File: src/rtl/cache_way_controller_if.sv
// CPU request/response and physical-memory handshake of the cache way controller.
// The controller attaches through the slave modport; the CPU/memory side uses master.
interface cache_way_controller_if;
  logic mem_read;
  logic mem_write;
  logic mem_resp;
  logic pmem_read;
  logic pmem_write;
  logic pmem_resp;
  logic pmem_addr_sel;

  modport slave (
    input  mem_read, mem_write, pmem_resp,
    output mem_resp, pmem_read, pmem_write, pmem_addr_sel
  );

  modport master (
    output mem_read, mem_write, pmem_resp,
    input  mem_resp, pmem_read, pmem_write, pmem_addr_sel
  );
endinterface

File: src/rtl/cache_way_controller.sv
// Sequencing FSM for the 8-way write-back cache: hit/miss decision, victim choice,
// write-back and line-fill handshakes, LRU update strobe and saturating perf counters.
module cache_way_controller #(
  parameter int CNT_WIDTH = 16
) (
  input  logic                   clk,
  input  logic                   reset,
  cache_way_controller_if.slave  bus,
  input  logic [7:0]             hit,
  input  logic [7:0]             valid,
  input  logic [7:0]             dirty,
  input  logic [2:0]             lru_way,
  output logic                   lru_update,
  output logic [7:0]             lru_hit,
  output logic [7:0]             way_load,
  output logic                   data_sel,
  output logic                   dirty_set,
  output logic                   dirty_clear,
  output logic [2:0]             victim_way,
  output logic                   multi_hit_err,
  output logic [CNT_WIDTH-1:0]   hit_count,
  output logic [CNT_WIDTH-1:0]   miss_count,
  output logic [CNT_WIDTH-1:0]   wb_count
);

  typedef enum logic [1:0] {IDLE, CHECK, WRITEBACK, FILL} state_t;

  localparam logic [CNT_WIDTH-1:0] CNT_MAX = '1;
  localparam logic [CNT_WIDTH-1:0] CNT_ONE = {{(CNT_WIDTH-1){1'b0}}, 1'b1};

  state_t                 state_q, state_d;
  logic [2:0]             victim_way_q, victim_way_d;
  logic                   retry_q, retry_d;
  logic                   multi_hit_err_q, multi_hit_err_d;
  logic [CNT_WIDTH-1:0]   hit_count_q, hit_count_d;
  logic [CNT_WIDTH-1:0]   miss_count_q, miss_count_d;
  logic [CNT_WIDTH-1:0]   wb_count_q, wb_count_d;

  logic                   request;
  logic [7:0]             hit_first;
  logic                   multi_hit;
  logic [2:0]             victim_sel;
  logic [7:0]             victim_onehot;

  assign request       = bus.mem_read | bus.mem_write;
  assign hit_first     = hit & (~hit + 8'd1);
  assign multi_hit     = (hit & (hit - 8'd1)) != 8'd0;
  assign victim_onehot = 8'd1 << victim_way_q;

  // Lowest-index invalid way wins; a full set falls back to the LRU way.
  always_comb begin
    victim_sel = lru_way;
    for (int i = 7; i >= 0; i--) begin
      if (!valid[i]) victim_sel = 3'(i);
    end
  end

  always_comb begin
    state_d           = state_q;
    victim_way_d      = victim_way_q;
    retry_d           = retry_q;
    multi_hit_err_d   = multi_hit_err_q;
    hit_count_d       = hit_count_q;
    miss_count_d      = miss_count_q;
    wb_count_d        = wb_count_q;
    bus.mem_resp      = 1'b0;
    bus.pmem_read     = 1'b0;
    bus.pmem_write    = 1'b0;
    bus.pmem_addr_sel = 1'b0;
    lru_update        = 1'b0;
    lru_hit           = 8'd0;
    way_load          = 8'd0;
    data_sel          = 1'b0;
    dirty_set         = 1'b0;
    dirty_clear       = 1'b0;

    unique case (state_q)
      IDLE: begin
        if (request) begin
          state_d = CHECK;
          retry_d = 1'b0;
        end
      end
      CHECK: begin
        if (hit != 8'd0) begin
          bus.mem_resp = 1'b1;
          lru_update   = 1'b1;
          lru_hit      = hit_first;
          if (bus.mem_write) begin
            way_load  = hit_first;
            dirty_set = 1'b1;
          end
          if (multi_hit) multi_hit_err_d = 1'b1;
          if (!retry_q && hit_count_q != CNT_MAX) hit_count_d = hit_count_q + CNT_ONE;
          state_d = IDLE;
        end else begin
          if (!retry_q && miss_count_q != CNT_MAX) miss_count_d = miss_count_q + CNT_ONE;
          victim_way_d = victim_sel;
          if (valid[victim_sel] && dirty[victim_sel]) begin
            if (wb_count_q != CNT_MAX) wb_count_d = wb_count_q + CNT_ONE;
            state_d = WRITEBACK;
          end else begin
            state_d = FILL;
          end
        end
      end
      WRITEBACK: begin
        bus.pmem_write    = 1'b1;
        bus.pmem_addr_sel = 1'b1;
        if (bus.pmem_resp) state_d = request ? FILL : IDLE;
      end
      FILL: begin
        bus.pmem_read = 1'b1;
        // The fetched line is written even if the CPU has abandoned the request.
        if (bus.pmem_resp) begin
          way_load    = victim_onehot;
          data_sel    = 1'b1;
          dirty_clear = 1'b1;
          retry_d     = 1'b1;
          state_d     = request ? CHECK : IDLE;
        end
      end
      default: state_d = IDLE;
    endcase
  end

  always_ff @(posedge clk) begin
    if (reset) begin
      state_q         <= IDLE;
      victim_way_q    <= 3'd0;
      retry_q         <= 1'b0;
      multi_hit_err_q <= 1'b0;
      hit_count_q     <= '0;
      miss_count_q    <= '0;
      wb_count_q      <= '0;
    end else begin
      state_q         <= state_d;
      victim_way_q    <= victim_way_d;
      retry_q         <= retry_d;
      multi_hit_err_q <= multi_hit_err_d;
      hit_count_q     <= hit_count_d;
      miss_count_q    <= miss_count_d;
      wb_count_q      <= wb_count_d;
    end
  end

  assign victim_way    = victim_way_q;
  assign multi_hit_err = multi_hit_err_q;
  assign hit_count     = hit_count_q;
  assign miss_count    = miss_count_q;
  assign wb_count      = wb_count_q;

endmodule

File: src/flat_wrapper.sv
// flat-port wrapper written by rule: the top's interface ports become plain ports
module cache_way_controller_flat 
#(
  parameter int CNT_WIDTH = 16
)
  (clk, reset, hit, valid, dirty, lru_way, lru_update, lru_hit, way_load, data_sel, dirty_set, dirty_clear, victim_way, multi_hit_err, hit_count, miss_count, wb_count, bus_mem_read, bus_mem_write, bus_pmem_resp, bus_mem_resp, bus_pmem_read, bus_pmem_write, bus_pmem_addr_sel);
  cache_way_controller_if bus_i ();
  input  logic clk;
  input  logic reset;
  input  logic [7:0] hit;
  input  logic [7:0] valid;
  input  logic [7:0] dirty;
  input  logic [2:0] lru_way;
  output logic lru_update;
  output logic [7:0] lru_hit;
  output logic [7:0] way_load;
  output logic data_sel;
  output logic dirty_set;
  output logic dirty_clear;
  output logic [2:0] victim_way;
  output logic multi_hit_err;
  output logic [CNT_WIDTH-1:0] hit_count;
  output logic [CNT_WIDTH-1:0] miss_count;
  output logic [CNT_WIDTH-1:0] wb_count;
  input wire logic [$bits(bus_i.mem_read)-1:0] bus_mem_read;
  input wire logic [$bits(bus_i.mem_write)-1:0] bus_mem_write;
  input wire logic [$bits(bus_i.pmem_resp)-1:0] bus_pmem_resp;
  output wire logic [$bits(bus_i.mem_resp)-1:0] bus_mem_resp;
  output wire logic [$bits(bus_i.pmem_read)-1:0] bus_pmem_read;
  output wire logic [$bits(bus_i.pmem_write)-1:0] bus_pmem_write;
  output wire logic [$bits(bus_i.pmem_addr_sel)-1:0] bus_pmem_addr_sel;
  assign bus_i.mem_read = bus_mem_read;
  assign bus_i.mem_write = bus_mem_write;
  assign bus_i.pmem_resp = bus_pmem_resp;
  assign bus_mem_resp = bus_i.mem_resp;
  assign bus_pmem_read = bus_i.pmem_read;
  assign bus_pmem_write = bus_i.pmem_write;
  assign bus_pmem_addr_sel = bus_i.pmem_addr_sel;
  cache_way_controller #(.CNT_WIDTH(CNT_WIDTH)) u_core (.clk(clk), .reset(reset), .bus(bus_i), .hit(hit), .valid(valid), .dirty(dirty), .lru_way(lru_way), .lru_update(lru_update), .lru_hit(lru_hit), .way_load(way_load), .data_sel(data_sel), .dirty_set(dirty_set), .dirty_clear(dirty_clear), .victim_way(victim_way), .multi_hit_err(multi_hit_err), .hit_count(hit_count), .miss_count(miss_count), .wb_count(wb_count));
endmodule
File: config.mk
export PLATFORM = asap7
export DESIGN_NAME = cache_way_controller_flat
export DESIGN_NICKNAME = d
export VERILOG_FILES = /design/src/rtl/cache_way_controller_if.sv /design/src/rtl/cache_way_controller.sv /design/src/flat_wrapper.sv
export SDC_FILE = /design/constraint.sdc
export NUM_CORES = 1
export LEC_CHECK = 0
export ABC_CLOCK_PERIOD_IN_PS = 370
export BUFFER_PORTS_ARGS = -buffer_cell BUFx2_ASAP7_75t_R
export CAP_MARGIN = 0
export CORE_MARGIN = 1
export CORE_UTILIZATION = 37
export CORNER = BC
export DETAILED_ROUTE_END_ITERATION = 12
export PLACE_DENSITY = 0.67
export REMOVE_ABC_BUFFERS = 1
export SLEW_MARGIN = 0
export SYNTH_ARGS = -nofsm -noshare
export SYNTH_HDL_FRONTEND = slang
export SYNTH_SLANG_ARGS = --single-unit
File: constraint.sdc
# times in ps, capacitances in fF
create_clock -name clk -period 370 [get_ports clk]
set_input_delay 37 -clock clk [delete_from_list [all_inputs] [get_ports clk]]
set_output_delay 37 -clock clk [all_outputs]
set_load 10 [all_outputs]
File: asap7_excerpts/config.mk
# Some lines of asap7/config.mk
# The design's config.mk overrides what is set with ?=.
export DONT_USE_CELLS          = *x1p*_ASAP7* *xp*_ASAP7*
export DONT_USE_CELLS          += SDF* ICG*
export PLACE_DENSITY ?= 0.60
export MIN_ROUTING_LAYER       ?= M2
export MIN_CLK_ROUTING_LAYER   ?= M4
export MAX_ROUTING_LAYER       ?= M7
File: asap7_excerpts/tech.lef
# Some lines of asap7/lef/asap7_tech_1x_201209.lef
LAYER M2
  TYPE ROUTING ;
  DIRECTION HORIZONTAL ;
  WIDTH 0.018 ;
  PITCH 0.045 0.036 ;
END M2
LAYER M3
  TYPE ROUTING ;
  DIRECTION VERTICAL ;
  PITCH 0.036 ;
  WIDTH 0.018 ;
END M3
LAYER M4
  TYPE ROUTING ;
  DIRECTION HORIZONTAL ;
  PITCH 0.048 ;
  WIDTH 0.024 ;
END M4
LAYER M5
  TYPE ROUTING ;
  DIRECTION VERTICAL ;
  PITCH 0.048 ;
  WIDTH 0.024 ;
END M5
LAYER M6
  TYPE ROUTING ;
  DIRECTION HORIZONTAL ;
  PITCH 0.064 ;
  WIDTH 0.032 ;
END M6
LAYER M7
  TYPE ROUTING ;
  DIRECTION VERTICAL ;
  PITCH 0.064 ;
  WIDTH 0.032 ;
  TYPE ROUTING ;
  DIRECTION VERTICAL ;
END M7
# Some lines of asap7/lef/asap7sc7p5t_28_R_1x_220121a.lef
SITE asap7sc7p5t
  CLASS CORE ;
  SIZE 0.054 BY 0.270 ;
END asap7sc7p5t
File: asap7_excerpts/setRC.tcl
# Some lines of asap7/setRC.tcl
# Resistance in kohm and capacitance in fF, per um of wire. Final timing uses extracted values instead.
set_layer_rc -layer M2 -resistance 4.62311E-02 -capacitance 1.84542E-01
set_layer_rc -layer M3 -resistance 3.63251E-02 -capacitance 1.53955E-01
set_layer_rc -layer M4 -resistance 2.03083E-02 -capacitance 1.89434E-01
set_layer_rc -layer M5 -resistance 1.93005E-02 -capacitance 1.71593E-01
set_layer_rc -layer M6 -resistance 1.18619E-02 -capacitance 1.76146E-01
set_layer_rc -layer M7 -resistance 1.25311E-02 -capacitance 1.47030E-01
set_wire_rc -signal -resistance 3.23151E-02 -capacitance 1.73323E-01
set_wire_rc -clock -resistance 5.13971E-02 -capacitance 1.44549E-01
File: asap7_excerpts/cells.lib
/* An excerpt, not the whole library; the values are those that the flow read. Cells: for some kinds
   of gate, the type with the most total area after synthesis. It also covers part of the worst
   setup path after synthesis. Delay tables are given for some arcs of that path, cut to the rows
   and columns near its slews and loads. Further tables are examples, with their first few index
   points only. All files have the units and conditions of the first. Other cells, attributes and
   tables are omitted. */
/* asap7/lib/NLDM/asap7sc7p5t_AO_RVT_FF_nldm_211120.lib.gz */
library (asap7sc7p5t_AO_RVT_FF_nldm_211120) {
  delay_model : table_lookup;
  capacitive_load_unit (1,ff);
  leakage_power_unit : "1pW";
  time_unit : "1ps";
  voltage_unit : "1V";
  nom_temperature : 0;
  nom_voltage : 0.77;
  operating_conditions (PVT_0P77V_0C) {
    process : 1;
    temperature : 0;
    voltage : 0.77;
  }
  lu_table_template (delay_template_7x7_x1) {
    variable_1 : input_net_transition;
    variable_2 : total_output_net_capacitance;
  }
  cell (AOI21x1_ASAP7_75t_R) {
    area : 0.11664;
    pin (Y) {
      direction : output;
      function : "(!A1 * !B) + (!A2 * !B)";
      timing () {
        related_pin : "A2";
        timing_sense : negative_unate;
        timing_type : combinational;
        cell_rise (delay_template_7x7_x1) {
          index_1 ("10, 20");
          index_2 ("0.36, 0.72");
          values ( \
            "7.76555, 8.77546", \
            "9.39493, 10.5845" \
          );
        }
      }
    }
    pin (A1) {
      direction : input;
      capacitance : 1.23979;
      rise_capacitance : 1.22328;
      fall_capacitance : 1.23979;
    }
    pin (A2) {
      direction : input;
      capacitance : 1.08977;
      rise_capacitance : 1.08884;
      fall_capacitance : 1.08977;
    }
    pin (B) {
      direction : input;
      capacitance : 1.24162;
      rise_capacitance : 1.24162;
      fall_capacitance : 1.23913;
    }
  }
}
/* asap7/lib/NLDM/asap7sc7p5t_INVBUF_RVT_FF_nldm_220122.lib.gz */
library (asap7sc7p5t_INVBUF_RVT_FF_nldm_211120) {
  lu_table_template (delay_template_7x7_x1) {
    variable_1 : input_net_transition;
    variable_2 : total_output_net_capacitance;
  }
  power_lut_template (power_template_7x7_x1) {
    variable_1 : input_transition_time;
    variable_2 : total_output_net_capacitance;
  }
  cell (BUFx3_ASAP7_75t_R) {
    area : 0.08748;
    pin (Y) {
      direction : output;
      function : "A";
      timing () {
        related_pin : "A";
        timing_sense : positive_unate;
        timing_type : combinational;
        cell_fall (delay_template_7x7_x1) {
          index_1 ("10, 20");
          index_2 ("1.44, 2.88, 5.76, 11.52");
          values ( \
            "13.7892, 15.4008, 18.1104, 22.91", \
            "16.8735, 18.4813, 21.196, 26.0084" \
          );
        }
      }
    }
    pin (A) {
      direction : input;
      capacitance : 0.693513;
      rise_capacitance : 0.693366;
      fall_capacitance : 0.693513;
    }
  }
  cell (INVx1_ASAP7_75t_R) {
    area : 0.04374;
    leakage_power () {
      value : 32.6162;
    }
    pin (Y) {
      direction : output;
      function : "!A";
      internal_power () {
        related_pin : "A";
        rise_power (power_template_7x7_x1) {
          index_1 ("5, 10, 20");
          index_2 ("0.72, 1.44, 2.88");
          values ( \
            "0.156114, 0.160783, 0.164614", \
            "0.150311, 0.153121, 0.155965", \
            "0.152338, 0.153436, 0.154352" \
          );
        }
      }
    }
    pin (A) {
      direction : input;
      capacitance : 0.683716;
      rise_capacitance : 0.683678;
      fall_capacitance : 0.683716;
    }
  }
}
/* asap7/lib/NLDM/asap7sc7p5t_OA_RVT_FF_nldm_211120.lib.gz */
library (asap7sc7p5t_OA_RVT_FF_nldm_211120) {
  cell (OA211x2_ASAP7_75t_R) {
    area : 0.11664;
    leakage_power () {
      value : 109.87;
    }
    pin (Y) {
      direction : output;
      function : "(A1 * B * C) + (A2 * B * C)";
    }
    pin (A1) {
      direction : input;
      capacitance : 0.541166;
      rise_capacitance : 0.536639;
      fall_capacitance : 0.541166;
    }
    pin (A2) {
      direction : input;
      capacitance : 0.570419;
      rise_capacitance : 0.570067;
      fall_capacitance : 0.570419;
    }
    pin (B) {
      direction : input;
      capacitance : 0.437017;
      rise_capacitance : 0.437017;
      fall_capacitance : 0.430291;
    }
    pin (C) {
      direction : input;
      capacitance : 0.447261;
      rise_capacitance : 0.447261;
      fall_capacitance : 0.439142;
    }
  }
}
/* asap7/lib/NLDM/asap7sc7p5t_SIMPLE_RVT_FF_nldm_211120.lib.gz */
library (asap7sc7p5t_SIMPLE_RVT_FF_nldm_250407) {
  lu_table_template (delay_template_7x7) {
    variable_1 : input_net_transition;
    variable_2 : total_output_net_capacitance;
  }
  cell (AND3x1_ASAP7_75t_R) {
    area : 0.08748;
    cell_leakage_power : 64.4823;
    leakage_power () {
      value : 64.4823;
    }
    pin (Y) {
      direction : output;
      function : "(A * B * C)";
    }
    pin (A) {
      direction : input;
      capacitance : 0.653322;
      rise_capacitance : 0.652422;
      fall_capacitance : 0.653322;
    }
    pin (B) {
      direction : input;
      capacitance : 0.612447;
      rise_capacitance : 0.612447;
      fall_capacitance : 0.601276;
    }
    pin (C) {
      direction : input;
      capacitance : 0.645417;
      rise_capacitance : 0.645417;
      fall_capacitance : 0.633478;
    }
  }
  cell (OR2x2_ASAP7_75t_R) {
    area : 0.08748;
    pin (Y) {
      direction : output;
      function : "(A) + (B)";
      timing () {
        related_pin : "B";
        timing_sense : positive_unate;
        timing_type : combinational;
        cell_fall (delay_template_7x7) {
          index_1 ("20, 40, 80");
          index_2 ("1.44, 2.88");
          values ( \
            "20.7449, 23.1828", \
            "25.3558, 27.8826", \
            "31.7211, 34.3749" \
          );
        }
      }
    }
    pin (A) {
      direction : input;
      capacitance : 0.574119;
      rise_capacitance : 0.561511;
      fall_capacitance : 0.574119;
    }
    pin (B) {
      direction : input;
      capacitance : 0.572042;
      rise_capacitance : 0.572042;
      fall_capacitance : 0.571471;
    }
  }
  cell (OR3x1_ASAP7_75t_R) {
    area : 0.08748;
    cell_leakage_power : 72.8067;
    leakage_power () {
      value : 72.8067;
    }
    pin (Y) {
      direction : output;
      function : "(A) + (B) + (C)";
      timing () {
        related_pin : "C";
        timing_sense : positive_unate;
        timing_type : combinational;
        cell_fall (delay_template_7x7) {
          index_1 ("5, 10");
          index_2 ("0.72, 1.44, 2.88");
          values ( \
            "19.7481, 22.3152, 26.5745", \
            "20.6325, 23.1986, 27.4568" \
          );
        }
      }
    }
    pin (A) {
      direction : input;
      capacitance : 0.653695;
      rise_capacitance : 0.653695;
      fall_capacitance : 0.652467;
    }
    pin (B) {
      direction : input;
      capacitance : 0.613187;
      rise_capacitance : 0.60146;
      fall_capacitance : 0.613187;
    }
    pin (C) {
      direction : input;
      capacitance : 0.646268;
      rise_capacitance : 0.633163;
      fall_capacitance : 0.646268;
    }
  }
  cell (OR4x2_ASAP7_75t_R) {
    area : 0.11664;
    pin (Y) {
      direction : output;
      function : "(A) + (B) + (C) + (D)";
      timing () {
        related_pin : "D";
        timing_sense : positive_unate;
        timing_type : combinational;
        cell_fall (delay_template_7x7) {
          index_1 ("10, 20, 40");
          index_2 ("2.88, 5.76");
          values ( \
            "35.6892, 40.9294", \
            "37.1541, 42.398", \
            "39.7872, 45.0362" \
          );
        }
      }
    }
    pin (A) {
      direction : input;
      capacitance : 0.656953;
      rise_capacitance : 0.656953;
      fall_capacitance : 0.655805;
    }
    pin (B) {
      direction : input;
      capacitance : 0.61397;
      rise_capacitance : 0.602273;
      fall_capacitance : 0.61397;
    }
    pin (C) {
      direction : input;
      capacitance : 0.611683;
      rise_capacitance : 0.599487;
      fall_capacitance : 0.611683;
    }
    pin (D) {
      direction : input;
      capacitance : 0.629715;
      rise_capacitance : 0.616013;
      fall_capacitance : 0.629715;
    }
  }
  cell (OR5x1_ASAP7_75t_R) {
    area : 0.11664;
    pin (Y) {
      direction : output;
      function : "(A) + (B) + (C) + (D) + (E)";
      timing () {
        related_pin : "E";
        timing_sense : positive_unate;
        timing_type : combinational;
        cell_fall (delay_template_7x7) {
          index_1 ("5, 10");
          index_2 ("0.72, 1.44");
          values ( \
            "31.5083, 34.6834", \
            "32.3439, 35.5111" \
          );
        }
      }
    }
    pin (A) {
      direction : input;
      capacitance : 0.56734;
      rise_capacitance : 0.56734;
      fall_capacitance : 0.565436;
    }
    pin (B) {
      direction : input;
      capacitance : 0.522478;
      rise_capacitance : 0.511084;
      fall_capacitance : 0.522478;
    }
    pin (C) {
      direction : input;
      capacitance : 0.520474;
      rise_capacitance : 0.508527;
      fall_capacitance : 0.520474;
    }
    pin (D) {
      direction : input;
      capacitance : 0.52088;
      rise_capacitance : 0.508005;
      fall_capacitance : 0.52088;
    }
    pin (E) {
      direction : input;
      capacitance : 0.561649;
      rise_capacitance : 0.547954;
      fall_capacitance : 0.561649;
    }
  }
  cell (OR5x2_ASAP7_75t_R) {
    area : 0.13122;
    pin (Y) {
      direction : output;
      function : "(A) + (B) + (C) + (D) + (E)";
      timing () {
        related_pin : "D";
        timing_sense : positive_unate;
        timing_type : combinational;
        cell_fall (delay_template_7x7) {
          index_1 ("10, 20");
          index_2 ("2.88, 5.76");
          values ( \
            "42.8022, 48.5231", \
            "44.4456, 50.171" \
          );
        }
      }
    }
    pin (A) {
      direction : input;
      capacitance : 0.567263;
      rise_capacitance : 0.567263;
      fall_capacitance : 0.565762;
    }
    pin (B) {
      direction : input;
      capacitance : 0.522543;
      rise_capacitance : 0.511176;
      fall_capacitance : 0.522543;
    }
    pin (C) {
      direction : input;
      capacitance : 0.520554;
      rise_capacitance : 0.508496;
      fall_capacitance : 0.520554;
    }
    pin (D) {
      direction : input;
      capacitance : 0.52043;
      rise_capacitance : 0.507623;
      fall_capacitance : 0.52043;
    }
    pin (E) {
      direction : input;
      capacitance : 0.562403;
      rise_capacitance : 0.54886;
      fall_capacitance : 0.562403;
    }
  }
}
/* asap7/lib/NLDM/asap7sc7p5t_SEQ_RVT_FF_nldm_220123.lib */
library (asap7sc7p5t_SEQ_RVT_FF_nldm_220123) {
  power_lut_template (passive_power_template_7x1) {
    variable_1 : input_transition_time;
  }
  cell (DFFHQNx1_ASAP7_75t_R) {
    area : 0.2916;
    leakage_power () {
      value : 150.698;
    }
    pin (QN) {
      direction : output;
      function : "IQN";
    }
    pin (CLK) {
      direction : input;
      capacitance : 0.52201;
      rise_capacitance : 0.517449;
      fall_capacitance : 0.52201;
      internal_power () {
        when : "(!D * !QN)";
        fall_power (passive_power_template_7x1) {
          index_1 ("5, 10");
          values ( \
            "0.729938, 0.724046" \
          );
        }
      }
    }
    pin (D) {
      direction : input;
      capacitance : 0.62135;
      rise_capacitance : 0.62135;
      fall_capacitance : 0.619256;
    }
    ff (IQN,IQNN) {
      clocked_on : "CLK";
      next_state : "!D";
    }
  }
}
Cells and area after synthesis, for the excerpt's cell types
{"cell": "DFFHQNx1", "count": 55, "area_um2": 16.038}
{"cell": "INVx1", "count": 74, "area_um2": 3.237}
{"cell": "AND3x1", "count": 30, "area_um2": 2.624}
{"cell": "OR3x1", "count": 26, "area_um2": 2.274}
{"cell": "OA211x2", "count": 16, "area_um2": 1.866}
{"cell": "AOI21x1", "count": 12, "area_um2": 1.400}
{"cell": "OR2x2", "count": 10, "area_um2": 0.875}
{"cell": "OR5x1", "count": 5, "area_um2": 0.583}
{"cell": "OR4x2", "count": 2, "area_um2": 0.233}
{"cell": "OR5x2", "count": 1, "area_um2": 0.131}
{"cell": "BUFx3", "count": 1, "area_um2": 0.087}
{"cell": "other types (26)", "count": 176, "area_um2": 19.406}
{"cell": "total", "count": 408, "area_um2": 48.756}

Worst setup path after synthesis, arc by arc
Ideal clock, no wire load.
{"block": "synth_launch", "path_kind": "input to register", "port_arrival_ps": 37.0}
{"cell": "OR5x1", "arc": "E to Y", "edges": "fall to fall", "input_slew_ps": 0.0, "fanout": 1, "load_fF": 0.69, "arc_delay_ps": 30.6}
{"cell": "BUFx3", "arc": "A to Y", "edges": "fall to fall", "input_slew_ps": 11.2, "fanout": 6, "load_fF": 5.26, "arc_delay_ps": 18.0}
{"cell": "OR5x2", "arc": "D to Y", "edges": "fall to fall", "input_slew_ps": 12.0, "fanout": 6, "load_fF": 4.72, "arc_delay_ps": 46.8}
{"cell": "OR2x2", "arc": "B to Y", "edges": "fall to fall", "input_slew_ps": 22.9, "fanout": 1, "load_fF": 1.33, "arc_delay_ps": 21.2}
{"cell": "BUFx6f", "arc": "A to Y", "edges": "fall to fall", "input_slew_ps": 8.0, "fanout": 5, "load_fF": 5.21, "arc_delay_ps": 14.0}
{"cell": "OR4x2", "arc": "C to Y", "edges": "fall to fall", "input_slew_ps": 7.8, "fanout": 6, "load_fF": 4.53, "arc_delay_ps": 37.9}
{"cell": "OR4x2", "arc": "D to Y", "edges": "fall to fall", "input_slew_ps": 20.2, "fanout": 4, "load_fF": 3.89, "arc_delay_ps": 39.0}
{"cell": "OR2x6", "arc": "B to Y", "edges": "fall to fall", "input_slew_ps": 18.6, "fanout": 4, "load_fF": 4.50, "arc_delay_ps": 22.7}
{"cell": "OR3x1", "arc": "C to Y", "edges": "fall to fall", "input_slew_ps": 10.0, "fanout": 1, "load_fF": 1.09, "arc_delay_ps": 21.9}
{"cell": "AOI21x1", "arc": "A2 to Y", "edges": "fall to rise", "input_slew_ps": 11.5, "fanout": 1, "load_fF": 0.62, "arc_delay_ps": 8.8}
{"block": "synth_path_end", "arrival_ps": 298.0, "t_required_ps": 355.9, "slack_ps": 58.0}

==> impl_metrics.ini <==
[status]
status = completed

[synthesis]
synth_comb_area_leader = simple AND/OR/NAND/NOR gates
synth_top_cells_by_count = INVx1, DFFHQNx1, AND3x1, OR3x1, AND2x2
synth_cell_types = 37
async_reset_ff_share_pct = 0
ys_top_cells_by_area = DFFHQNx1, INVx1, AND3x1
synth.avg_cell_area_um2 = 0.120
ys_seq_area_share_pct = 32.9
synth_seq_cells = 55
synth_fa_ha_area_share_pct = 0.538
yosysTopAreaCellShare_pct = 32.9
syn-cell-area_um2 = 48.8
synth-main-ff-cell = DFFHQNx1
synth_top_cell_by_area = DFFHQNx1
synthCells = 408
synth_compound_gate_area_share_pct = 23.9
yosysMostFrequentCell = INVx1
yosysWarningCount = 1
yosys.area_share.simple_pct = 29.8
synth_xor_area_share_pct = 3.65

[routing]
ant_nets = 0
drt-total-wl_mm = 1.04
vias_per_cell = 6.62
drc = 0
drt_iter0_drc = 60
avgRoutedWirePerCell_um = 1.76
drtPass1Iterations = 2
via_count = 3920

[sta]
final.period_utilization_pct = 81.2
setup_tns_ps = 0
worst_pin_slew_ps = 96.5
fin_crit_ps = 301
fmax_mhz = 3330
skew_ps = 2.75
relSlewSlack_pct = 69.8
hold_viol_final = 0
slew_violations = 0
rsz0062_at_grt = no
setup_violations = 0
whs_ps = 14.2

[pwr]
irDropWorstVdd_mv = 2.60
p_per_area_mw_per_mm2 = 7610
p_leak_nw = 37.5
power.total_mw = 0.450

[floorplan]
initial_utilization_pct = 37.6
ios = 108
die_area_um2 = 182
fp.dieW_um = 13.5
die_h_um = 13.5
rows = 42
coreArea_um2 = 130

[final_layout]
stdcell_area_um2 = 59.2
fin_util_pct = 45.6
syn_to_final_growth_pct = 21.3
diodes = 0
drive_gt1_share_pct = 40.2
num-nets-final = 539

[setup_path]
crit_family = simple AND/OR/NAND/NOR gates
crit_arrival_ps = 334
cp_slowest_cell = DFFHQNx1
worstSetupEndpointType = register
cp_num_buf_inv = 1
start_kind = register
crit_fanout = 6
crit_chain = INVx1 > OR5x2 > OR2x2 > OR4x2 > OR4x2 > OR2x6 > OR3x1 > AOI21x1
crit_top_cell = OR4x2
criticalPathCategory = register to register
critical_path.max_stage_delay_ps = 51
required_ps = 404

[clock_tree]
cts_tree = done
root_buffer = BUFx4
postCtsSetupRepairBufs = 0
clock_sinks = 55
clockBufferDepth = 2
ctsHoldBuffers = 0
clk-insertion-delay-late_ps = 45
ctsResizeCount = 0
htree_levels = 2
cts_buffers = 5
clk_pin_slew_ps = 23

[placement]
gp_congestion = 0.546
hpwlAfterDp_um = 828
place_area_um2 = 57.9
io_buffer_count = 107

[worst_hold_path]
hold_path_class = primary input to register

[global_route]
grt_usage_pct = 7.03
grt_pass1_vias = 3825
grt_remaining_overflow = 0
grt_start_max_net_pins = 29
grt_pass1_wl_mm = 1.69

[run]
maxCapViolCount = 0
==> metal layers <==
layer  wire length [µm]  global-route usage [%]  vias to the layer above
M7                    0                       0                        -
M6                    0                       0                        0
M5                   58                    3.14                        0
M4                  107                    3.18                       68
M3                  478                    13.5                      215
M2                  398                    14.7                     2043
M1                    -                       -                     1594
==> through the flow <==
stage	cells	setup slack (ps)
after floorplan	392	62.4
after global placement	584	36.4
after detailed placement	584	33.2
after CTS	592	69.4
after global routing	592	62.6
final	592	69.4
==> worst register-to-register path: stages, from the launching register on <==
cell,delay [ps]
DFFHQNx1,51
INVx1,22
OR5x2,49
OR2x2,29
OR4x2,42
OR4x2,41
OR2x6,24
OR3x1,23
AOI21x1,9
==> cells in the final DEF (no fill, tap or decap), drive strengths merged, types with 2 or more instances in the layout <==
master  count
INV        74
AOI211      2
AND2       22
AND4        5
OR4        13
DFFHQN     55
BUF       116
AOI21      12
OA21       13
OAI21      13
NOR2       16
NAND2      20
NOR3        4
OR2        11
AO31        7
OR5         6
MAJ         2
AO32        7
OR3        26
OA211      16
AND3       30
AO21       19
XNOR2      11
==> cell type report <==
cell class | instances | area [µm²]
multi-input combinational | 263 | 28.2
sequential | 55 | 16.0
timing repair buffer | 108 | 7.95
inverter | 74 | 3.24
fill | 684 | 70.7
tap | 84 | 2.45
clock buffer | 8 | 1.25
==> registers in the layout, summed over array words and instances (netlist names) <==
signal                count
u_core.hit_count         16
u_core.miss_count        16
u_core.multi_hit_err      1
u_core.retry_q            1
u_core.state_q            2
u_core.victim_way         3
u_core.wb_count          16
==> logic make-up after synthesis <==
group           after synthesis
flops                        55
simple gates                155
xor+xnor                     11
buf+inv                      90
fa+ha+maj                     2
compound gates               95
==> path summary, 6_finish.rpt <==
kind	startpoint	endpoint	slack, ps	depth (start not counted)
min reg2reg	u_core.wb_count[7]	u_core.wb_count[7]	41	1
max	u_core.state_q[1]	u_core.miss_count[12]	69	8
max reg2reg	u_core.state_q[1]	u_core.miss_count[12]	69	8
min	reset	u_core.wb_count[15]	14	2
==> report_power, final <==
group	total, mW	leakage (nW)	internal [mW]	switching, mW
clock network	0.164	1.11	0.0901	0.0739
registers	0.226	9.06	0.224	0.00180
logic	0.0603	27.3	0.0224	0.0379
total	0.450	37.5	0.337	0.114
Power figures use the tool's default switching activity.
